Note: the PDK is modified. The flow below ran on IHP SG13G2 with a modified .lib file, in which the cells' delays, pin capacitances and power were randomly rescaled. The results are therefore not those of the original IHP SG13G2. The other PDK files (.lef, .gds, wire RC) are unchanged.

<file path="src/rtl/staircase_seq_ctrl.sv">
// -----------------------------------------------------------------------------
// staircase_seq_ctrl
//
// Sequencing controller for the staircase counter datapath. A start command
// carries a row limit L and a pass count P; the block then streams the values
// 1; 1,2; 1,2,3; ... 1..L, and repeats that whole pattern P times. Each value
// is one beat on a valid/ready stream, so the consumer may stall it.
//
// Ports
//   clk        rising-edge clock
//   rst        asynchronous, active-high reset
//   start      command strobe, only looked at while idle
//   limit      row limit L (W bits), latched when a start is accepted
//   passes     pass count P (PW bits), latched when a start is accepted
//   abort      terminate the current run, only looked at while running
//   out_ready  consumer ready
//   out_valid  beat valid
//   out_data   current staircase value (column)
//   out_last   beat closes its row
//   out_eop    beat closes its pass
//   busy       high while running
//   done       one-cycle pulse once all passes have been delivered
//   err        one-cycle pulse after a rejected start (L==0 or P==0)
//   pass_cnt   passes completed in the current or most recent run
//
// Every output is decoded from registered state only, so no input reaches an
// output without passing through a flop.
// -----------------------------------------------------------------------------
module staircase_seq_ctrl #(
    parameter int W  = 3,
    parameter int PW = 8
) (
    input  logic          clk,
    input  logic          rst,
    input  logic          start,
    input  logic [W-1:0]  limit,
    input  logic [PW-1:0] passes,
    input  logic          abort,
    input  logic          out_ready,
    output logic          out_valid,
    output logic [W-1:0]  out_data,
    output logic          out_last,
    output logic          out_eop,
    output logic          busy,
    output logic          done,
    output logic          err,
    output logic [PW-1:0] pass_cnt
);

    typedef enum logic [1:0] {
        S_IDLE = 2'd0,
        S_RUN  = 2'd1,
        S_DONE = 2'd2
    } state_t;

    state_t        state, state_n;
    logic [W-1:0]  row, row_n;
    logic [W-1:0]  col, col_n;
    logic [W-1:0]  lim, lim_n;
    logic [PW-1:0] npass, npass_n;
    logic [PW-1:0] pcnt, pcnt_n;
    logic          err_q, err_n;
    logic          run;

    // State and datapath registers
    always_ff @(posedge clk or posedge rst) begin
        if (rst) begin
            state <= S_IDLE;
            row   <= '0;
            col   <= '0;
            lim   <= '0;
            npass <= '0;
            pcnt  <= '0;
            err_q <= 1'b0;
        end else begin
            state <= state_n;
            row   <= row_n;
            col   <= col_n;
            lim   <= lim_n;
            npass <= npass_n;
            pcnt  <= pcnt_n;
            err_q <= err_n;
        end
    end

    // Next-state and counter update
    always_comb begin
        state_n = state;
        row_n   = row;
        col_n   = col;
        lim_n   = lim;
        npass_n = npass;
        pcnt_n  = pcnt;
        err_n   = 1'b0;

        case (state)
            S_IDLE: begin
                if (start) begin
                    if (limit == '0 || passes == '0) begin
                        err_n = 1'b1;
                    end else begin
                        lim_n   = limit;
                        npass_n = passes;
                        row_n   = W'(1);
                        col_n   = W'(1);
                        pcnt_n  = '0;
                        state_n = S_RUN;
                    end
                end
            end

            S_RUN: begin
                // abort wins over any same-cycle transfer: nothing advances
                if (abort) begin
                    state_n = S_IDLE;
                end else if (out_ready) begin
                    if (col != row) begin
                        col_n = col + W'(1);
                    end else if (row != lim) begin
                        row_n = row + W'(1);
                        col_n = W'(1);
                    end else begin
                        pcnt_n = pcnt + PW'(1);
                        if (pcnt_n == npass) begin
                            state_n = S_DONE;
                        end else begin
                            // next pass starts on the following cycle, no gap
                            row_n = W'(1);
                            col_n = W'(1);
                        end
                    end
                end
            end

            S_DONE: begin
                state_n = S_IDLE;
            end

            default: begin
                state_n = S_IDLE;
            end
        endcase
    end

    // Output decode from registered state
    assign run       = (state == S_RUN);
    assign out_valid = run;
    assign out_data  = col;
    // gated with run so that the all-zero reset state does not read as col==row
    assign out_last  = run && (col == row);
    assign out_eop   = run && (col == row) && (row == lim);
    assign busy      = run;
    assign done      = (state == S_DONE);
    assign err       = err_q;
    assign pass_cnt  = pcnt;

endmodule

</file>
<file path="config.mk">
export PLATFORM = ihp-sg13g2
export DESIGN_NAME = staircase_seq_ctrl
export DESIGN_NICKNAME = d
export VERILOG_FILES = /design/src/rtl/staircase_seq_ctrl.sv
export SDC_FILE = /design/constraint.sdc
export NUM_CORES = 1
export LEC_CHECK = 0
export BUFFER_PORTS_ARGS = -buffer_cell sg13g2_buf_2
export CAP_MARGIN = 20
export CORE_UTILIZATION = 55
export DETAILED_ROUTE_END_ITERATION = 8
export LIB_FILES = /design/modified/sg13g2_stdcell_typ_1p20V_25C.lib
export PLACE_DENSITY = 0.84
export REMOVE_ABC_BUFFERS = 1
export SETUP_SLACK_MARGIN = 0.15
export SLEW_MARGIN = 0
export SYNTH_ARGS = -nofsm -noshare
export SYNTH_HDL_FRONTEND = slang
export SYNTH_SLANG_ARGS = --single-unit
</file>
<file path="constraint.sdc">
create_clock -name clk -period 1.5 [get_ports clk]
set_clock_uncertainty 0.2 [all_clocks]
set_input_delay 0.225 -clock clk [delete_from_list [all_inputs] [get_ports clk]]
set_output_delay 0.225 -clock clk [all_outputs]
set_load 0.03 [all_outputs]
</file>
<file path="ihp-sg13g2_excerpts/config.mk">
# Some lines of ihp-sg13g2/config.mk
# The design's config.mk overrides what is set with ?=.
export DONT_USE_CELLS += \
sg13g2_lgcp_1 \
sg13g2_sighold \
sg13g2_slgcp_1 \
sg13g2_dfrbp_2
export MIN_ROUTING_LAYER    ?= Metal2
export MAX_ROUTING_LAYER    ?= Metal5
</file>
<file path="ihp-sg13g2_excerpts/tech.lef">
# Some lines of ihp-sg13g2/lef/sg13g2_tech.lef
LAYER Metal2
  TYPE ROUTING ;
  DIRECTION VERTICAL ;
  PITCH 0.48 ;
  WIDTH 0.20 ;
END Metal2
LAYER Metal3
  TYPE ROUTING ;
  DIRECTION HORIZONTAL ;
  PITCH 0.42 ;
  WIDTH 0.20 ;
END Metal3
LAYER Metal4
  TYPE ROUTING ;
  DIRECTION VERTICAL ;
  PITCH 0.48 ;
  WIDTH 0.20 ;
END Metal4
LAYER Metal5
  TYPE ROUTING ;
  DIRECTION HORIZONTAL ;
  PITCH 0.42 ;
  WIDTH 0.20 ;
END Metal5
# Some lines of ihp-sg13g2/lef/sg13g2_stdcell.lef
SITE CoreSite
  CLASS CORE ;
  SIZE 0.48 BY 3.78 ;
END CoreSite
</file>
<file path="ihp-sg13g2_excerpts/setRC.tcl">
# Some lines of ihp-sg13g2/setRC.tcl
# kohm/um and pF/um, for estimates until the routed wires are extracted.
set_layer_rc -layer Metal2 -resistance 2.53519E-03 -capacitance 1.69121E-04
set_layer_rc -layer Metal3 -resistance 1.54329E-03 -capacitance 1.82832E-04
set_layer_rc -layer Metal4 -resistance 6.31424E-04 -capacitance 1.66454E-04
set_layer_rc -layer Metal5 -resistance 6.84051E-04 -capacitance 8.57431E-05
set_wire_rc -signal -resistance 2.07259E-03 -capacitance 1.73072E-04
set_wire_rc -clock -resistance 2.48603E-03 -capacitance 1.44812E-04
</file>
<file path="ihp-sg13g2_excerpts/modified/cells.lib">
/* modified .lib: these are not the original PDK's values */
/* Excerpt of the modified library that the flow read. It holds, for a selection of cell families,
   the type with the most total area after synthesis of the first run. It also covers part of the
   worst setup path after synthesis of the first run. Some of that path's arcs have their delay
   table, with only the index points near the path's slews and loads. Where several tables fit an
   arc's edges, the slowest sets its delay; tables that set no delay on this path are left out. The
   other tables are samples, cut to their first index points. Everything else is left out. */
/* /design/modified/sg13g2_stdcell_typ_1p20V_25C.lib (modified) */
library (sg13g2_stdcell_typ_1p20V_25C) {
  delay_model : table_lookup;
  capacitive_load_unit (1,pf);
  leakage_power_unit : "1pW";
  time_unit : "1ns";
  voltage_unit : "1V";
  nom_voltage : 1.2;
  power_lut_template (POWER_7x7ds1) {
    variable_1 : input_transition_time;
    variable_2 : total_output_net_capacitance;
  }
  lu_table_template (TIMING_DELAY_7x7ds1) {
    variable_1 : input_net_transition;
    variable_2 : total_output_net_capacitance;
  }
  power_lut_template (passive_POWER_7x1ds1) {
    variable_1 : input_transition_time;
  }
  cell (sg13g2_a21o_1) {
    area : 12.7008;
    pin (X) {
      direction : "output";
      function : "((A1*A2)+B1)";
      timing () {
        related_pin : "B1";
        timing_sense : positive_unate;
        timing_type : combinational;
        when : "(A1 * !A2)";
        cell_fall (TIMING_DELAY_7x7ds1) {
          index_1 ("0.0186, 0.0966");
          index_2 ("0.001, 0.0234");
          values ( \
            "0.0775206, 0.133088", \
            "0.105393, 0.16128" \
          );
        }
      }
    }
    pin (A1) {
      direction : "input";
      capacitance : 0.0033698;
      rise_capacitance : 0.00336038;
      fall_capacitance : 0.00337924;
    }
    pin (A2) {
      direction : "input";
      capacitance : 0.0034811;
      rise_capacitance : 0.00353572;
      fall_capacitance : 0.00342647;
    }
    pin (B1) {
      direction : "input";
      capacitance : 0.00326322;
      rise_capacitance : 0.00334299;
      fall_capacitance : 0.00318346;
    }
  }
  cell (sg13g2_a21oi_1) {
    area : 9.072;
    cell_leakage_power : 74.41;
    pin (Y) {
      direction : "output";
      function : "!((A1*A2)+B1)";
    }
    pin (A1) {
      direction : "input";
      capacitance : 0.00373726;
      rise_capacitance : 0.00370254;
      fall_capacitance : 0.00377198;
    }
    pin (A2) {
      direction : "input";
      capacitance : 0.00378137;
      rise_capacitance : 0.00383882;
      fall_capacitance : 0.00372392;
    }
    pin (B1) {
      direction : "input";
      capacitance : 0.00356908;
      rise_capacitance : 0.00365651;
      fall_capacitance : 0.00348166;
    }
  }
  cell (sg13g2_and3_1) {
    area : 12.7008;
    cell_leakage_power : 187.727;
    pin (X) {
      direction : "output";
      function : "(A*B*C)";
      timing () {
        related_pin : "A";
        timing_sense : positive_unate;
        timing_type : combinational;
        cell_rise (TIMING_DELAY_7x7ds1) {
          index_1 ("0.0186, 0.0966, 0.174");
          index_2 ("0.001, 0.0234");
          values ( \
            "0.0467482, 0.0860642", \
            "0.063284, 0.102865", \
            "0.0753215, 0.115701" \
          );
        }
      }
    }
    pin (A) {
      direction : "input";
      capacitance : 0.00309358;
      rise_capacitance : 0.00308489;
      fall_capacitance : 0.00310225;
    }
    pin (B) {
      direction : "input";
      capacitance : 0.00306758;
      rise_capacitance : 0.00311897;
      fall_capacitance : 0.00301619;
    }
    pin (C) {
      direction : "input";
      capacitance : 0.00307743;
      rise_capacitance : 0.00314346;
      fall_capacitance : 0.00301139;
    }
  }
  cell (sg13g2_buf_2) {
    area : 9.072;
    pin (X) {
      direction : "output";
      function : "A";
      timing () {
        related_pin : "A";
        timing_sense : positive_unate;
        timing_type : combinational;
        cell_rise (TIMING_DELAY_7x7ds1) {
          index_1 ("0.0966, 0.174");
          index_2 ("0.001, 0.0468");
          values ( \
            "0.0916382, 0.161429", \
            "0.115378, 0.18662" \
          );
        }
      }
    }
    pin (A) {
      direction : "input";
      capacitance : 0.00235733;
      rise_capacitance : 0.0023967;
      fall_capacitance : 0.00231797;
    }
  }
  cell (sg13g2_buf_8) {
    area : 23.5872;
    cell_leakage_power : 595.713;
    pin (X) {
      direction : "output";
      function : "A";
    }
    pin (A) {
      direction : "input";
      capacitance : 0.0077092;
      rise_capacitance : 0.00783797;
      fall_capacitance : 0.00758045;
    }
  }
  cell (sg13g2_dfrbpq_1) {
    area : 48.9888;
    cell_leakage_power : 403.308;
    pin (Q) {
      direction : "output";
      function : "IQ";
      timing () {
        related_pin : "CLK";
        timing_sense : non_unate;
        timing_type : rising_edge;
        cell_rise (TIMING_DELAY_7x7ds1) {
          index_1 ("0.0186, 0.0966");
          index_2 ("0.0234, 0.039");
          values ( \
            "0.175029, 0.209249", \
            "0.205165, 0.239476" \
          );
        }
      }
    }
    pin (CLK) {
      direction : "input";
      capacitance : 0.00268659;
      rise_capacitance : 0.00288027;
      fall_capacitance : 0.00246063;
      internal_power () {
        rise_power (passive_POWER_7x1ds1) {
          index_1 ("0.0186, 0.0966, 0.174");
          values ( \
            "0.00607574, 0.00586328, 0.00587779" \
          );
        }
      }
    }
    pin (D) {
      direction : "input";
      capacitance : 0.00137703;
      rise_capacitance : 0.00136724;
      fall_capacitance : 0.00138683;
    }
    pin (RESET_B) {
      direction : "input";
      capacitance : 0.00493406;
      rise_capacitance : 0.00494369;
      fall_capacitance : 0.00492603;
    }
    ff (IQ,IQN) {
      clear : "RESET_B'";
      clocked_on : "CLK";
      next_state : "D";
    }
  }
  cell (sg13g2_inv_1) {
    area : 5.4432;
    cell_leakage_power : 70.5636;
    pin (Y) {
      direction : "output";
      function : "!(A)";
      timing () {
        related_pin : "A";
        timing_sense : negative_unate;
        timing_type : combinational;
        cell_rise (TIMING_DELAY_7x7ds1) {
          index_1 ("0.0186, 0.0966");
          index_2 ("0.001, 0.0234");
          values ( \
            "0.0106936, 0.0441464", \
            "0.0207134, 0.0662371" \
          );
        }
      }
    }
    pin (A) {
      direction : "input";
      capacitance : 0.00306817;
      rise_capacitance : 0.00312354;
      fall_capacitance : 0.00301281;
    }
  }
  cell (sg13g2_mux2_1) {
    area : 18.144;
    cell_leakage_power : 199.535;
    pin (X) {
      direction : "output";
      function : "(!S*A0)+(S*A1)";
      timing () {
        related_pin : "A0";
        timing_sense : positive_unate;
        timing_type : combinational;
        cell_rise (TIMING_DELAY_7x7ds1) {
          index_1 ("0.0186, 0.0966");
          index_2 ("0.001, 0.0234, 0.039");
          values ( \
            "0.0762072, 0.144328, 0.187146", \
            "0.110464, 0.178905, 0.221816" \
          );
        }
      }
      internal_power () {
        related_pin : "S";
        rise_power (POWER_7x7ds1) {
          index_1 ("0.0186, 0.0966, 0.174");
          index_2 ("0.001, 0.0234");
          values ( \
            "0.00571837, 0.00595814", \
            "0.00566082, 0.00588844", \
            "0.00564116, 0.00582418" \
          );
        }
      }
    }
    pin (A0) {
      direction : "input";
      capacitance : 0.00305861;
      rise_capacitance : 0.00310531;
      fall_capacitance : 0.00301189;
    }
    pin (A1) {
      direction : "input";
      capacitance : 0.00317307;
      rise_capacitance : 0.00321959;
      fall_capacitance : 0.00312655;
    }
    pin (S) {
      direction : "input";
      capacitance : 0.00555534;
      rise_capacitance : 0.00560625;
      fall_capacitance : 0.00550443;
    }
  }
  cell (sg13g2_nand2_1) {
    area : 7.2576;
    cell_leakage_power : 66.6214;
    pin (Y) {
      direction : "output";
      function : "!(A*B)";
    }
    pin (A) {
      direction : "input";
      capacitance : 0.00354969;
      rise_capacitance : 0.003601;
      fall_capacitance : 0.00349839;
    }
    pin (B) {
      direction : "input";
      capacitance : 0.00366309;
      rise_capacitance : 0.00380812;
      fall_capacitance : 0.00351805;
    }
  }
  cell (sg13g2_nand2_2) {
    area : 10.8864;
    pin (Y) {
      direction : "output";
      function : "!(A*B)";
      timing () {
        related_pin : "B";
        timing_sense : negative_unate;
        timing_type : combinational;
        cell_fall (TIMING_DELAY_7x7ds1) {
          index_1 ("0.0186, 0.0966");
          index_2 ("0.001, 0.0468");
          values ( \
            "0.0244841, 0.097225", \
            "0.0418695, 0.124212" \
          );
        }
      }
    }
    pin (A) {
      direction : "input";
      capacitance : 0.00687769;
      rise_capacitance : 0.00699159;
      fall_capacitance : 0.00676381;
    }
    pin (B) {
      direction : "input";
      capacitance : 0.00702715;
      rise_capacitance : 0.00732134;
      fall_capacitance : 0.00673296;
    }
  }
  cell (sg13g2_nor2_1) {
    area : 7.2576;
    cell_leakage_power : 107.801;
    pin (Y) {
      direction : "output";
      function : "!(A+B)";
    }
    pin (A) {
      direction : "input";
      capacitance : 0.00261498;
      rise_capacitance : 0.00259047;
      fall_capacitance : 0.00263949;
    }
    pin (B) {
      direction : "input";
      capacitance : 0.00251039;
      rise_capacitance : 0.00257378;
      fall_capacitance : 0.00244699;
    }
  }
  cell (sg13g2_nor4_1) {
    area : 10.8864;
    pin (Y) {
      direction : "output";
      function : "!(A+B+C+D)";
      timing () {
        related_pin : "C";
        timing_sense : negative_unate;
        timing_type : combinational;
        cell_rise (TIMING_DELAY_7x7ds1) {
          index_1 ("0.0186, 0.0966");
          index_2 ("0.001, 0.0234");
          values ( \
            "0.0966551, 0.360903", \
            "0.12035, 0.386483" \
          );
        }
      }
    }
    pin (A) {
      direction : "input";
      capacitance : 0.0025686;
      rise_capacitance : 0.00253906;
      fall_capacitance : 0.00259814;
    }
    pin (B) {
      direction : "input";
      capacitance : 0.00258258;
      rise_capacitance : 0.00257473;
      fall_capacitance : 0.00259042;
    }
    pin (C) {
      direction : "input";
      capacitance : 0.0025562;
      rise_capacitance : 0.00256811;
      fall_capacitance : 0.00254429;
    }
    pin (D) {
      direction : "input";
      capacitance : 0.00243603;
      rise_capacitance : 0.00251504;
      fall_capacitance : 0.00235703;
    }
  }
  cell (sg13g2_o21ai_1) {
    area : 9.072;
    cell_leakage_power : 88.648;
    pin (Y) {
      direction : "output";
      function : "!((A1+A2)*B1)";
      timing () {
        related_pin : "A1";
        timing_sense : negative_unate;
        timing_type : combinational;
        cell_rise (TIMING_DELAY_7x7ds1) {
          index_1 ("0.0186, 0.0966");
          index_2 ("0.001, 0.0234, 0.039");
          values ( \
            "0.0528048, 0.176665, 0.261477", \
            "0.0753252, 0.202265, 0.287301" \
          );
        }
      }
      internal_power () {
        related_pin : "B1";
        rise_power (POWER_7x7ds1) {
          index_1 ("0.0186, 0.0966, 0.174");
          index_2 ("0.001, 0.0234");
          values ( \
            "0.00150174, 0.00195714", \
            "0.00136574, 0.00174785", \
            "0.00149723, 0.00161957" \
          );
        }
      }
    }
    pin (A1) {
      direction : "input";
      capacitance : 0.00394471;
      rise_capacitance : 0.00405309;
      fall_capacitance : 0.00383634;
    }
    pin (A2) {
      direction : "input";
      capacitance : 0.0039085;
      rise_capacitance : 0.00412722;
      fall_capacitance : 0.00368978;
    }
    pin (B1) {
      direction : "input";
      capacitance : 0.00375527;
      rise_capacitance : 0.00386056;
      fall_capacitance : 0.00364998;
    }
  }
  cell (sg13g2_or3_1) {
    area : 12.7008;
    cell_leakage_power : 140.211;
    pin (X) {
      direction : "output";
      function : "(A+B+C)";
      timing () {
        related_pin : "B";
        timing_sense : positive_unate;
        timing_type : combinational;
        cell_fall (TIMING_DELAY_7x7ds1) {
          index_1 ("0.0186, 0.0966, 0.174");
          index_2 ("0.001, 0.0234");
          values ( \
            "0.10761, 0.170599", \
            "0.131268, 0.194483", \
            "0.148822, 0.213365" \
          );
        }
      }
    }
    pin (A) {
      direction : "input";
      capacitance : 0.00295742;
      rise_capacitance : 0.00296948;
      fall_capacitance : 0.00294537;
    }
    pin (B) {
      direction : "input";
      capacitance : 0.0028815;
      rise_capacitance : 0.00292339;
      fall_capacitance : 0.0028396;
    }
    pin (C) {
      direction : "input";
      capacitance : 0.00273951;
      rise_capacitance : 0.0028493;
      fall_capacitance : 0.00262973;
    }
  }
  cell (sg13g2_xnor2_1) {
    area : 14.5152;
    cell_leakage_power : 194.767;
    pin (Y) {
      direction : "output";
      function : "!(A^B)";
      timing () {
        related_pin : "A";
        timing_sense : non_unate;
        timing_type : combinational;
        cell_rise (TIMING_DELAY_7x7ds1) {
          index_1 ("0.0186, 0.0966, 0.174");
          index_2 ("0.001, 0.0234");
          values ( \
            "0.0337256, 0.115577", \
            "0.0508014, 0.135521", \
            "0.0614093, 0.152748" \
          );
        }
      }
    }
    pin (A) {
      direction : "input";
      capacitance : 0.00607153;
      rise_capacitance : 0.00610738;
      fall_capacitance : 0.00603569;
    }
    pin (B) {
      direction : "input";
      capacitance : 0.00549537;
      rise_capacitance : 0.00551838;
      fall_capacitance : 0.00547237;
    }
  }
}
</file>
The following results are with the modified .lib, not the original.
After elaboration in Yosys (flattened, before gate mapping):

Cells that the tools add are included.

* divide/modulo/power cells: 0
* add/sub/neg operators: 3
* $mul: 0
* mux-type cells: 31
* magnitude comparators: 0
* bitwise logic cells: 1
* equality and inequality tests: 19
* shift operators: 0
* reduce and logical (&&, ||, !) cells: 12

Operators with widths (number)
* $mux W8: 6
* $mux W3: 11
* $pmux W8 S2: 1
* $mux W2: 7
* $reduce_and A7 Y1: 2
* $ne A2 B2 Y1 const B: 6
* $ne A3 B3 Y1 const B: 4
* $pmux W3 S2: 2
* $reduce_and A6 Y1: 2
* $add A8 B1 Y8 const B: 1
* $eq A8 B8 Y1: 1
* $logic_not A8 Y1: 1
* $add A3 B1 Y3 const B: 2
* $eq A3 B3 Y1: 2
* $ne A3 B3 Y1: 2
* $ne A4 B4 Y1 const B: 1
* $pmux W2 S2: 1
* $logic_not A3 Y1: 1
* $mux W1: 3
* $ne A3 B2 Y1 const B: 1
* $reduce_and A3 Y1: 1
* $eq A2 B1 Y1 const B: 1
* $eq A2 B2 Y1 const B: 1
* $logic_and A1 B1 Y1: 2
* 4 further kinds: 4

* latch bits: 0
* RAM bits: 0
* input bits: 16
* register bits after elaboration: 28
* memories: 0
* logic and storage cells: 73
* memory bits (read-only): 0
* output and inout bits: 17

Depth between registers and ports, before layout:

Gate-level depths: netlist of the first run.

* depth after elaboration: 8
* depth in mapped cells: 8

Worst setup path after synthesis of the first run:

OpenSTA, ideal clock, no wires.

* path kind: flip-flop to flip-flop
* start point: register pcnt[0] (netlist: pass_cnt[0])
* end point: register col[2] (netlist: out_data[2])
* arrival: 0.912 ns
* setup slack: 0.291 ns
* cell stages (with the launch flop): 8
* buffers on the path: 1
* setup time: 0.097 ns
* data required time: 1.203 ns
* path through: dfrbpq_1 -> buf_2 -> nand2_2 -> nor4_1 -> a221oi_1 -> or3_1 -> a21o_1 -> o21ai_1

* word-level cells in the longest chain between the ends: 4

RTL lines
* start: declaration: line 61 `logic [PW-1:0] pcnt, pcnt_n;`
* start signal: assignment: line 81 `pcnt <= pcnt_n;`
* $add A8 B1 Y8: line 123 `pcnt_n = pcnt + PW'(1);`
* $eq A8 B8 Y1: line 124 `if (pcnt_n == npass) begin`
* $ne A4 B4 Y1 (no line)
* $reduce_and A6 Y1 (no line)
* end signal: assignment: line 78 `col <= col_n;`
* end: declaration: line 58 `logic [W-1:0] col, col_n;`

No other way between the ends.
A chain may end at the register's enable or synchronous reset.

Worst setup path in the final report of the first run:

* start point: register row[0]
* end point: register row[1]

* word-level cells in the longest chain between the ends: 6

RTL lines
* start: declaration: line 57 `logic [W-1:0] row, row_n;`
* start signal: assignment: line 77 `row <= row_n;`
* $add A3 B1 Y3 or $ne A3 B3 Y1 (tied branches): line 120, 119
* $mux W3: line 119 `end else if (row != lim) begin`
* $mux W3: line 117 `if (col != row) begin`
* $mux W3: line 116 `end else if (out_ready) begin`
* $mux W3: line 114 `if (abort) begin`
* $pmux W3 S2: line 96 `case (state)`

Parallel ways exist; a longest one is shown, timed or not. The select of a mux whose other input is x is not followed.

Cells and area after synthesis of the first run, for the excerpt's cell types:

Cells by type
* dfrbpq_1: number 28, area 1371.7 µm²
* mux2_1: number 13, area 235.9 µm²
* o21ai_1: number 14, area 127.0 µm²
* nand2_1: number 15, area 108.9 µm²
* nor2_1: number 15, area 108.9 µm²
* xnor2_1: number 7, area 101.6 µm²
* a21oi_1: number 11, area 99.8 µm²
* buf_8: number 4, area 94.3 µm²
* a21o_1: number 6, area 76.2 µm²
* inv_1: number 9, area 49.0 µm²
* and3_1: number 3, area 38.1 µm²
* or3_1: number 3, area 38.1 µm²
* buf_2: number 4, area 36.3 µm²
* nor4_1: number 3, area 32.7 µm²
* nand2_2: number 2, area 21.8 µm²
* other types (20): number 64, area 767.4 µm²
* all cells: number 201, area 3307.5 µm²

Cell delays on the worst setup path before layout of the first run:

OpenSTA, ideal clock, no wires.

* path kind: flip-flop to flip-flop
* clock arrival at the launching flip-flop: 0.0000 ns

Arcs
* dfrbpq_1: timing arc CLK to Q, edge in and out rise to rise, input slew 0.0000 ns, output load 0.0324 pF, cell delay 0.1876 ns, output arrival 0.1876 ns
* buf_2: timing arc A to X, edge in and out rise to rise, input slew 0.1099 ns, output load 0.0346 pF, cell delay 0.1471 ns, output arrival 0.3346 ns
* nand2_2: timing arc B to Y, edge in and out rise to fall, input slew 0.0803 ns, output load 0.0124 pF, cell delay 0.0582 ns, output arrival 0.3928 ns
* nor4_1: timing arc C to Y, edge in and out fall to rise, input slew 0.0420 ns, output load 0.0036 pF, cell delay 0.1349 ns, output arrival 0.5277 ns
* a221oi_1: timing arc C1 to Y, edge in and out rise to fall, input slew 0.1254 ns, output load 0.0057 pF, cell delay 0.0621 ns, output arrival 0.5898 ns
* or3_1: timing arc B to X, edge in and out fall to fall, input slew 0.0745 ns, output load 0.0067 pF, cell delay 0.1405 ns, output arrival 0.7304 ns
* a21o_1: timing arc B1 to X, edge in and out fall to fall, input slew 0.0381 ns, output load 0.0141 pF, cell delay 0.1170 ns, output arrival 0.8473 ns
* o21ai_1: timing arc A1 to Y, edge in and out fall to rise, input slew 0.0513 ns, output load 0.0014 pF, cell delay 0.0643 ns, output arrival 0.9116 ns

* arrival: 0.9116 ns
* data required time: 1.2027 ns
* setup slack: 0.2911 ns

The following results are with the modified .lib, not the original.
==> results of run 1 <==
[per-stage QoR]
stage,instances,util
floorplan,189,-
global placement,232,0.596
detailed placement,232,0.596
CTS,239,0.615
global route,251,0.634
finish,251,0.634
[layer usage]
layer,wire length [um],GRT usage,vias up
Metal1,-,-,828
Metal2,3260,0.182,724
Metal3,2540,0.0968,46
Metal4,262,0.000764,3
Metal5,16,0,-
[cell families after synthesis]
kind of cell / Yosys count / synth area share
multiplexers: 13 / 0.0713
AND/OR/NAND/NOR: 85 / 0.248
flip-flops: 28 / 0.415
XOR/XNOR: 14 / 0.0614
AO/OA/AOI/OAI: 39 / 0.123
buffers and inverters: 22 / 0.0812
[critical path: stages (launching register included)]
cell             delay (ns)
sg13g2_dfrbpq_2        0.16
sg13g2_xor2_1          0.07
sg13g2_nor3_2          0.18
sg13g2_buf_8           0.12
sg13g2_buf_1           0.14
sg13g2_nor2_1          0.07
sg13g2_or2_1           0.09
sg13g2_a221oi_1        0.15
sg13g2_o21ai_1         0.07
[worst min path at each step]
stage	cells past startpoint	to	slack, ns	from
after floorplan	1	npass[0]	0.06	npass[0]
after global placement	1	npass[3]	0.07	npass[3]
after detailed placement	2	out_data[2]	0.07	out_data[2]
after CTS	2	lim[0]	0.02	limit[0]
after global routing	2	lim[0]	0.01	limit[0]
final	2	lim[1]	0.02	limit[1]
[registers in the layout, summed over array words and instances (netlist names)]
signal    count
err           1
lim           3
npass         8
out_data      3
pass_cnt      8
row           3
state         2
[power groups by stage]
stage | sequential [W] | clock [W] | combinational (W)
final | 0.000758 | 0.000234 | 0.000758
after global routing | 0.000772 | 0.000266 | 0.000831
after CTS | 0.000782 | 0.000240 | 0.000669
after detailed placement | 0.000785 | 0 | 0.000605
after global placement | 0.000782 | 0 | 0.000586
after floorplan | 0.000789 | 0 | 0.000398
[cells in the mapped netlist]
cell type and n:
sg13g2_inv_2 1, sg13g2_nand2_1 15, sg13g2_a221oi_1 4, sg13g2_nand2b_1 1, sg13g2_and3_1 3, sg13g2_a21oi_2 1
sg13g2_inv_1 9, sg13g2_o21ai_1 14, sg13g2_and4_1 1, sg13g2_nand3b_1 1, sg13g2_nor3_1 5, sg13g2_and2_1 3
sg13g2_dfrbpq_1 28, sg13g2_nor2_2 3, sg13g2_nor2b_1 6, sg13g2_or2_1 1, sg13g2_xnor2_1 7, sg13g2_buf_4 2
sg13g2_buf_16 1, sg13g2_a22oi_1 3, sg13g2_nand3_1 12, sg13g2_xor2_1 7, sg13g2_a21oi_1 11, sg13g2_nand4_1 6
sg13g2_buf_8 4, sg13g2_or3_1 3, sg13g2_mux2_1 13, sg13g2_nor3_2 3, sg13g2_nor2_1 15, sg13g2_nand2_2 2
sg13g2_a21o_1 6, sg13g2_buf_1 1, sg13g2_nor4_1 3, sg13g2_nor4_2 2, sg13g2_buf_2 4
[layout make-up]
type	instances	area, um2
Fill cell	304	2140
Sequential cell	28	1380
Inverter	10	56.2
Timing Repair Buffer	57	519
Clock buffer	5	72.6
Multi-Input combinational cell	151	1670
[what timing repair did]
item	in CTS	in global routing
setup endpoints to repair	2	6
resized for setup	7	5
setup buffers	2	12
pin swaps	1	2
hold buffers	0	0
==> results.rst, run 1 <==
.. list-table::
   :header-rows: 1

   * - Metric
     - Value
   * - Starting density of the core
     - 0.566
   * - Number of endpoints with negative hold slack in the final report
     - 0
   * - Final Setup Violations
     - 0
   * - Share of total power in combinational logic
     - 0.433
   * - Final min period
     - ~1.4 ns
   * - Sequential area share after synthesis
     - 0.415
   * - Max-Slew Margin vs Limit
     - 0.913
   * - Final net count
     - ~270
   * - Leading cell types by total area after synthesis
     - sg13g2_dfrbpq_1, sg13g2_mux2_1, sg13g2_o21ai_1
   * - Power dissipated by switching net loads
     - 0.000707 W
   * - Critical setup path kind
     - register to register
   * - Final number of max-transition violations
     - 0
   * - Worst Hold Class
     - primary input to register
   * - Global route total overflow
     - 0
   * - Critical Path Fanout Max
     - 7
   * - Final worst-path cycle share
     - 0.902
   * - Type of origin of the critical path
     - register
   * - Overall power of the completed layout
     - around 0.0018 W
   * - Required arrival time at the worst endpoint
     - between 1 and 1.5 ns
   * - R2r setup slk
     - ~0.15 ns
   * - Total GRT Usage
     - 0.0672
   * - H-tree depth
     - 2
   * - Warnings, synthesis
     - 1
   * - Worst endpoint data arrival time
     - ~1.3 ns
   * - Fraction of layout instances using a drive strength above 1
     - 0.251
   * - Sink count of the clock tree
     - 28
   * - Vias post-DR
     - 1601
   * - Number of port buffers
     - 32
   * - Iteration-0 DRC Markers
     - 98
   * - Weighted congestion reported at the end of routability-driven placement
     - 0.494
   * - Worst setup path endpoint
     - row[1]
   * - CTS buffer count
     - 5
   * - Internal power
     - between 0.001 and 0.0015 W
   * - Worst hold slack
     - 0.0225 ns
   * - Area added between synthesis and finish
     - 12.0%
   * - Worst reg2reg path depth
     - 8
   * - CTS tree
     - built
   * - Final setup margin
     - 0.147 ns
   * - Total negative slack for setup checks
     - 0 ns
   * - FP Rows
     - 20
   * - Drt wl/cell
     - ~24 um
   * - Root buf cell
     - sg13g2_buf_4
   * - Fraction of power spent switching nets
     - 0.404
   * - Mapped cell area
     - 3310 um2
   * - Clock latency on the worst-skew pair
     - approximately 0.19 ns
   * - Highest-count cells in the layout ignoring fill and taps
     - sg13g2_buf_2, sg13g2_dfrbpq_1, sg13g2_buf_1
   * - Max clock buf depth
     - 2
   * - Die Outline Area
     - between 10000 and 15000 um2
   * - Flip-flop and latch count after synthesis
     - 28
   * - Die extent in y
     - 113 um
   * - Actual transition at the worst max-transition pin
     - between 0.2 and 0.25 ns
   * - Initial antenna violation count
     - 0
   * - Count of distinct cell types in the synthesized netlist
     - 35
   * - Leading cell type in the layout, fill and taps excluded
     - sg13g2_buf_2
   * - Reg-to-reg critical path endpoint
     - row[1]
   * - Setup repair after global routing missed its margin
     - false
   * - Number of top-level pins
     - 33
   * - Vias per cell
     - between 6 and 7
   * - Critical path endpoint category
     - register
   * - Relative contribution of the clock network to total power
     - 0.134
   * - DRC viols
     - 0
   * - Number of nets with antenna violations after detailed routing
     - 0
   * - Power density over the cells
     - roughly 470 nW/um2
   * - Number of max-fanout violations in the final report
     - 0
   * - Peak supply drop
     - 3.25 mV
   * - Tap cells
     - 0
   * - Number of search-and-repair iterations in the first detailed-routing pass
     - 4
   * - Post-Layout Inst Area
     - around 3700 um2
   * - Yosys top cell area share
     - 0.415
   * - Wire length after detailed routing
     - 6080 um
   * - Die width
     - 113 um
   * - Top cell type by total area after synthesis
     - sg13g2_dfrbpq_1
   * - Global-route wire length before repair
     - approximately 9500 um
   * - CP startpoint
     - row[0]
   * - HPWL after detailed placement
     - 4710 um
   * - Static leakage
     - roughly 140 nW
   * - Number of global-route vias before repair
     - between 1500 and 2000
   * - CORE AREA
     - just under 6000 um2
   * - Number of instances in the synthesized netlist
     - 201
   * - Result of the run
     - finished clean
   * - Max Clk Rate
     - 739 MHz
   * - Largest net degree at the start of global routing
     - 9
   * - Ant diodes
     - 0
   * - Total of max-cap violations
     - 0
   * - Worst slack at placement
     - between 0.09 and 0.1 ns
   * - Placed inst area
     - 3480 um2
   * - Worst-path clk slew
     - about 0.050 ns
   * - Sequential fraction of design power
     - 0.433
   * - Source of the worst register-to-register timing path
     - row[0]
   * - Post-synthesis area per instance
     - between 15 and 20 um2
(Power assumes the default switching activity.)
==> run 2, diff against run 1 <==
--- a/config.mk
+++ b/config.mk
@@ -7,10 +7,10 @@
 export LEC_CHECK = 0
 export BUFFER_PORTS_ARGS = -buffer_cell sg13g2_buf_2
 export CAP_MARGIN = 20
-export CORE_UTILIZATION = 55
+export CORE_UTILIZATION = 57
 export DETAILED_ROUTE_END_ITERATION = 8
 export LIB_FILES = /design/modified/sg13g2_stdcell_typ_1p20V_25C.lib
-export PLACE_DENSITY = 0.84
+export PLACE_DENSITY = 0.86
 export REMOVE_ABC_BUFFERS = 1
 export SETUP_SLACK_MARGIN = 0.15
 export SLEW_MARGIN = 0
The following results are with the modified .lib, not the original.
==> run 2 against run 1 <==
Sequential share of layout area shrank 0.13 points; final cell count grew 1.2%; total power grew 3.2%; fmax grew 3.8%; flip-flop and latch count is the same; combinational power grew 6.6%; die area shrank 2.4%; non-clock buffer count grew 3; setup slack gained 0.049 ns; core utilization grew 4.8 points; via count grew 4.0%.
==> results.rst, run 2 (synthesis results as in run 1) <==
.. list-table::
   :header-rows: 1

   * - Metric
     - Value
   * - Clock latency on the worst-skew pair
     - 0.19 ns
   * - Reg-to-reg critical path endpoint
     - pass_cnt[5]
   * - Result of the run
     - finished clean
   * - Die width
     - 111 um
   * - Vias per cell
     - roughly 6.6
   * - CORE AREA
     - approximately 5400 um2
   * - Die extent in y
     - 111 um
   * - Ant diodes
     - 0
   * - Number of global-route vias before repair
     - 1609
   * - Endpoint with the worst hold slack
     - state[0]
   * - Static leakage
     - about 120 nW
   * - Die Outline Area
     - 12400 um2
   * - Global-route wire length before repair
     - 9860 um
   * - Highest-count cells in the layout ignoring fill and taps
     - sg13g2_buf_2, sg13g2_dfrbpq_1, sg13g2_buf_1
   * - Launch point of the worst hold path
     - abort
   * - Starting density of the core
     - 0.607
   * - Worst slack at placement
     - 0.0772 ns
   * - Power dissipated by switching net loads
     - 0.000730 W
   * - Power density over the cells
     - about 490 nW/um2
   * - Type of origin of the critical path
     - register
   * - Final net count
     - 272
   * - Number of port buffers
     - 32
   * - Final worst-path cycle share
     - 0.869
   * - Max clock buf depth
     - 2
   * - Placed inst area
     - 3470 um2
   * - Final Setup Violations
     - 0
   * - Final setup margin
     - 0.196 ns
   * - Number of endpoints with negative hold slack in the final report
     - 0
   * - Number of top-level pins
     - 33
   * - Weighted congestion reported at the end of routability-driven placement
     - between 0.4 and 0.5
   * - Relative contribution of the clock network to total power
     - 0.131
   * - Cells after DPL
     - 232
   * - Worst hold slack
     - around 0.016 ns
   * - Global route total overflow
     - 0
   * - Required arrival time at the worst endpoint
     - approximately 1.1 ns
   * - CTS buffer count
     - 5
   * - Iteration-0 DRC Markers
     - roughly 110
   * - Total negative slack for setup checks
     - 0 ns
   * - DRC viols
     - 0
   * - Internal power
     - roughly 0.0011 W
   * - Worst reg2reg path depth
     - 8
   * - Actual transition at the worst max-transition pin
     - roughly 0.24 ns
   * - HPWL after detailed placement
     - roughly 4500 um
   * - Max-Slew Margin vs Limit
     - 0.905
   * - Max Clk Rate
     - between 700 and 800 MHz
   * - Worst endpoint data arrival time
     - between 0.8 and 0.9 ns
   * - Critical setup path kind
     - register to primary output
   * - Leading cell type in the layout, fill and taps excluded
     - sg13g2_buf_2
   * - Final min period
     - 1.30 ns
   * - Worst-path clk slew
     - 0.05 ns
   * - Vias post-DR
     - around 1700
   * - FP Rows
     - 19
   * - Worst Hold Class
     - primary input to register
   * - Total GRT Usage
     - 0.0703
   * - H-tree depth
     - 2
   * - Critical Path Fanout Max
     - 5
   * - Root buf cell
     - sg13g2_buf_4
   * - Post-Layout Inst Area
     - between 3000 and 4000 um2
   * - Final cell count without fillers
     - between 200 and 300
   * - Drt wl/cell
     - approximately 24 um
   * - Tap cells
     - 0
   * - Largest net degree at the start of global routing
     - 9
   * - Total of max-cap violations
     - 0
   * - Sequential fraction of design power
     - 0.421
   * - Number of nets with antenna violations after detailed routing
     - 0
   * - Source of the worst register-to-register timing path
     - out_data[1]
   * - Fraction of layout instances using a drive strength above 1
     - 0.244
   * - CTS tree
     - built
   * - Number of max-fanout violations in the final report
     - 0
   * - Initial antenna violation count
     - 0
   * - R2r setup slk
     - 0.22 ns
   * - Fraction of power spent switching nets
     - 0.404
   * - Critical path endpoint category
     - primary output
   * - Final number of max-transition violations
     - 0
   * - Number of search-and-repair iterations in the first detailed-routing pass
     - 4
   * - Share of total power in combinational logic
     - 0.448
   * - Wire length after detailed routing
     - approximately 6000 um
   * - Sink count of the clock tree
     - 28
   * - Worst hold path cell count
     - 4
   * - Setup repair after global routing missed its margin
     - true
   * - Area added between synthesis and finish
     - 12.3%
   * - Peak supply drop
     - 3.56 mV
==> run 2: power by group through the flow <==
stage          clock network (W)  logic, W  registers (W)
6_report                0.000237  0.000808       0.000760
5_1_grt                 0.000271  0.000890       0.000775
4_1_cts                 0.000245  0.000656       0.000780
3_5_place_dp                   0  0.000596       0.000785
3_3_place_gp                   0  0.000580       0.000781
2_1_floorplan                  0  0.000398       0.000789
==> run 2: stage by stage <==
| step | power (W) | utilization |
|---|---|---|
| floorplan | 0.00119 | - |
| global placement | 0.00136 | 0.637 |
| detailed placement | 0.00138 | 0.637 |
| CTS | 0.00168 | 0.657 |
| global route | 0.00194 | 0.682 |
| finish | 0.00181 | 0.682 |
==> run 2: final cells by class <==
cell class	instances	area, um2
Multi-Input combinational cell	151	1670
Fill cell	272	1730
Timing Repair Buffer	60	533
Inverter	10	56.2
Sequential cell	28	1380
Clock buffer	5	72.6
==> run 2: worst max-delay path, cell delays in order, from the launching register on <==
cell	delay [ns]
sg13g2_dfrbpq_2	0.17
sg13g2_xor2_1	0.07
sg13g2_nor3_2	0.18
sg13g2_buf_8	0.12
sg13g2_and2_1	0.07
sg13g2_buf_8	0.08
==> run 2: metal layers <==
| layer | vias up | share of wire | track usage | wire length (um) |
|---|---|---|---|---|
| Metal1 | 842 | - | - | - |
| Metal4 | 0 | 0.045 | 0.000389 | 278 |
| Metal2 | 760 | 0.53 | 0.188 | 3230 |
| Metal3 | 63 | 0.43 | 0.103 | 2630 |
| Metal5 | - | 0 | 0 | 0 |
==> run 2: worst max path at each step <==
stage | start | endpoint | slack, ns | cells after the start
4_1_cts | row[0] | out_last | 0.15 | 5
3_3_place_gp | passes[7] | pass_cnt[7] | 0.14 | 7
5_1_grt | out_data[1] | pass_cnt[5] | 0.15 | 8
6_report | out_data[1] | out_last | 0.20 | 5
3_5_place_dp | passes[3] | pass_cnt[7] | 0.08 | 7
2_1_floorplan | out_data[2] | pass_cnt[7] | 0.20 | 6
==> run 2: repair_timing <==
item,4_1_cts,5_1_grt
hold buffers,0,0
pin swaps,2,2
gates resized for setup,5,7
hold endpoints to repair,0,0
setup buffers,2,15
setup endpoints to repair,2,5
==> run 3, diff against run 2 <==
--- a/config.mk
+++ b/config.mk
@@ -9,6 +9,8 @@
 export CAP_MARGIN = 20
 export CORE_UTILIZATION = 57
 export DETAILED_ROUTE_END_ITERATION = 8
+export GPL_TIMING_DRIVEN = 0
+export HOLD_SLACK_MARGIN = 0.05
 export LIB_FILES = /design/modified/sg13g2_stdcell_typ_1p20V_25C.lib
 export PLACE_DENSITY = 0.86
 export REMOVE_ABC_BUFFERS = 1
The following results are with the modified .lib, not the original.
==> run 3 against run 2 <==
Clock power increased by 3%; first-iteration DRC count rose by 8.6%; final area increased by 8.5%; non-clock buffer count is 18 higher; critical path depth is 4 higher; sequential share of layout area is 2.9 points lower; core utilization rose by 5.8 points; critical path type is now primary input to register; critical endpoint is now pass_cnt[1]; largest cell class unchanged; highest routed layer is now Metal5.
==> results.rst, run 3 (synthesis results as in run 1) <==
.. list-table::
   :header-rows: 1

   * - Metric
     - Value
   * - Initial antenna violation count
     - 0
   * - Number of port buffers
     - 32
   * - Final net count
     - 290
   * - HPWL after detailed placement
     - between 4000 and 5000 um
   * - Global-route wire length before repair
     - about 10000 um
   * - Number of search-and-repair iterations in the first detailed-routing pass
     - 4
   * - Final Setup Violations
     - 0
   * - Actual transition at the worst max-transition pin
     - 0.220 ns
   * - Iteration-0 DRC Markers
     - 114
   * - Final min period
     - ~1.3 ns
   * - FP Rows
     - 19
   * - Cell with the largest stage delay on the worst path
     - sg13g2_dlygate4sd3_1
   * - Global route total overflow
     - 0
   * - Final number of max-transition violations
     - 0
   * - Sink count of the clock tree
     - 28
   * - Overall power of the completed layout
     - around 0.0018 W
   * - Fillcell total
     - 243
   * - Vias post-DR
     - between 1500 and 2000
   * - Worst-path clk slew
     - about 0.05 ns
   * - Bufs and invs on worst path
     - 4
   * - Max clock buf depth
     - 2
   * - Tap cells
     - 0
   * - Required arrival time at the worst endpoint
     - about 1.4 ns
   * - Result of the run
     - finished clean
   * - Number of nets with antenna violations after detailed routing
     - 0
   * - Critical setup path kind
     - primary input to register
   * - Die extent in y
     - roughly 110 um
   * - Critical Path Fanout Max
     - 7
   * - Worst endpoint data arrival time
     - 1.24 ns
   * - CTS tree
     - built
   * - Weighted congestion reported at the end of routability-driven placement
     - 0.486
   * - Max Clk Rate
     - between 700 and 800 MHz
   * - Critical path endpoint category
     - register
   * - Crit-path max cell delay
     - 0.35 ns
   * - Number of top-level pins
     - 33
   * - Final setup margin
     - about 0.16 ns
   * - Placed inst area
     - around 3500 um2
   * - Total of max-cap violations
     - 0
   * - Power density over the cells
     - 447 nW/um2
   * - CORE AREA
     - about 5400 um2
   * - Fraction of layout instances using a drive strength above 1
     - 0.254
   * - Die Outline Area
     - 12400 um2
   * - Vias per cell
     - roughly 6.3
   * - Worst slack at placement
     - -0.191 ns
   * - Post-Layout Inst Area
     - just over 4000 um2
   * - Worst Hold Class
     - register to register
   * - Peak supply drop
     - around 3.3 mV
   * - Delay-heaviest family, CP
     - buffers and inverters
   * - Library cell appearing most often on the critical path
     - sg13g2_o21ai_1
   * - Final worst-path cycle share
     - 0.896
   * - Number of endpoints with negative hold slack in the final report
     - 0
   * - Static leakage
     - 106 nW
   * - Number of max-fanout violations in the final report
     - 0
   * - Highest-count cells in the layout ignoring fill and taps
     - sg13g2_buf_2, sg13g2_buf_1, sg13g2_dfrbpq_1
   * - Number of global-route vias before repair
     - roughly 1700
   * - Starting density of the core
     - 0.607
   * - Total GRT Usage
     - 0.0737
   * - Leading cell type in the layout, fill and taps excluded
     - sg13g2_buf_2
   * - Cell Chain, Critical Path
     - dlygate4sd3_1 -> buf_2 -> inv_1 -> and3_1 -> a21oi_2 -> a21o_2 -> buf_1 -> o21ai_1 -> o21ai_1
   * - Clock latency on the worst-skew pair
     - about 0.19 ns
   * - Area added between synthesis and finish
     - 21.9%
   * - Setup repair after global routing missed its margin
     - false
   * - Root buf cell
     - sg13g2_buf_4
   * - Wire length after detailed routing
     - around 6600 um
   * - Max-Slew Margin vs Limit
     - 0.912
   * - Drt wl/cell
     - 24.2 um
   * - Type of origin of the critical path
     - primary input
   * - Ant diodes
     - 0
   * - Largest net degree at the start of global routing
     - 9
   * - CTS buffer count
     - 5
   * - Die width
     - between 100 and 150 um
   * - DRC viols
     - 0
   * - H-tree depth
     - 2
[run 3: cell count changes in the layout (fill, tap and decap cells not counted), moves of 2 or more]
cell                  before  now
sg13g2_dlygate4sd3_1       0   14
sg13g2_a21o_1              6    4
sg13g2_buf_1              22   25
sg13g2_buf_2              36   34
sg13g2_a21oi_2             1    3
sg13g2_a21oi_1            11    9
sg13g2_buf_4               5    7
sg13g2_a21o_2              0    2
[run 3: layout make-up]
type                            count  area (um2)  share of cell area
Clock buffer                        5        72.6              0.0180
Timing Repair Buffer               78         818               0.203
Sequential cell                    28        1380               0.343
Multi-Input combinational cell    151        1700               0.422
Inverter                           10        56.2              0.0140
[run 3: worst reg2reg max path: cells and delay by family (launching register included)]
| family | cells | stage delay, ns |
|---|---|---|
| buf+inv | 3 | 0.24 |
| compound gates | 4 | 0.38 |
| flops | 1 | 0.16 |
| simple gates | 2 | 0.24 |
[run 3: routing by layer]
layer   routed length, um  GRT usage
Metal4                315    0.00233
Metal2               3450      0.196
Metal3               2810      0.108
Metal5                 10          0
[run 3: path summary, 6_finish.rpt]
kind	start	to	slack, ns	depth (start not counted)
min reg2reg	pass_cnt[0]	pass_cnt[1]	0.06	2
max reg2reg	state[1]	pass_cnt[1]	0.20	9
min	pass_cnt[0]	pass_cnt[1]	0.06	2
max in group asynchronous	rst	npass[4]	0.59	4
min in group asynchronous	rst	row[1]	0.20	3
max	abort	pass_cnt[1]	0.16	9
[run 3: through the flow]
stage	util	setup TNS, ns	std cells	hold WS, ns
after floorplan	-	0	189	0.0583
after global placement	0.622	0	221	0.0698
after detailed placement	0.640	-1.48	235	0.0426
after CTS	0.707	0	256	0.0529
after global routing	0.740	0	272	0.0666
final	0.740	0	272	0.0558
[run 3: repair_timing]
action / 4_1_cts / 5_1_grt
hold endpoints to repair: 13 / 0
hold buffers: 14 / 0
pin swaps: 2 / 3
endpoints found under the setup margin: 10 / 19
setup buffers: 2 / 16
gates resized for setup: 12 / 11
[run 3: report_power, final]
part           switching, W  internal [W]
sequential         0.000102      0.000660
clock              0.000154     0.0000902
combinational      0.000474      0.000321
total              0.000729       0.00107
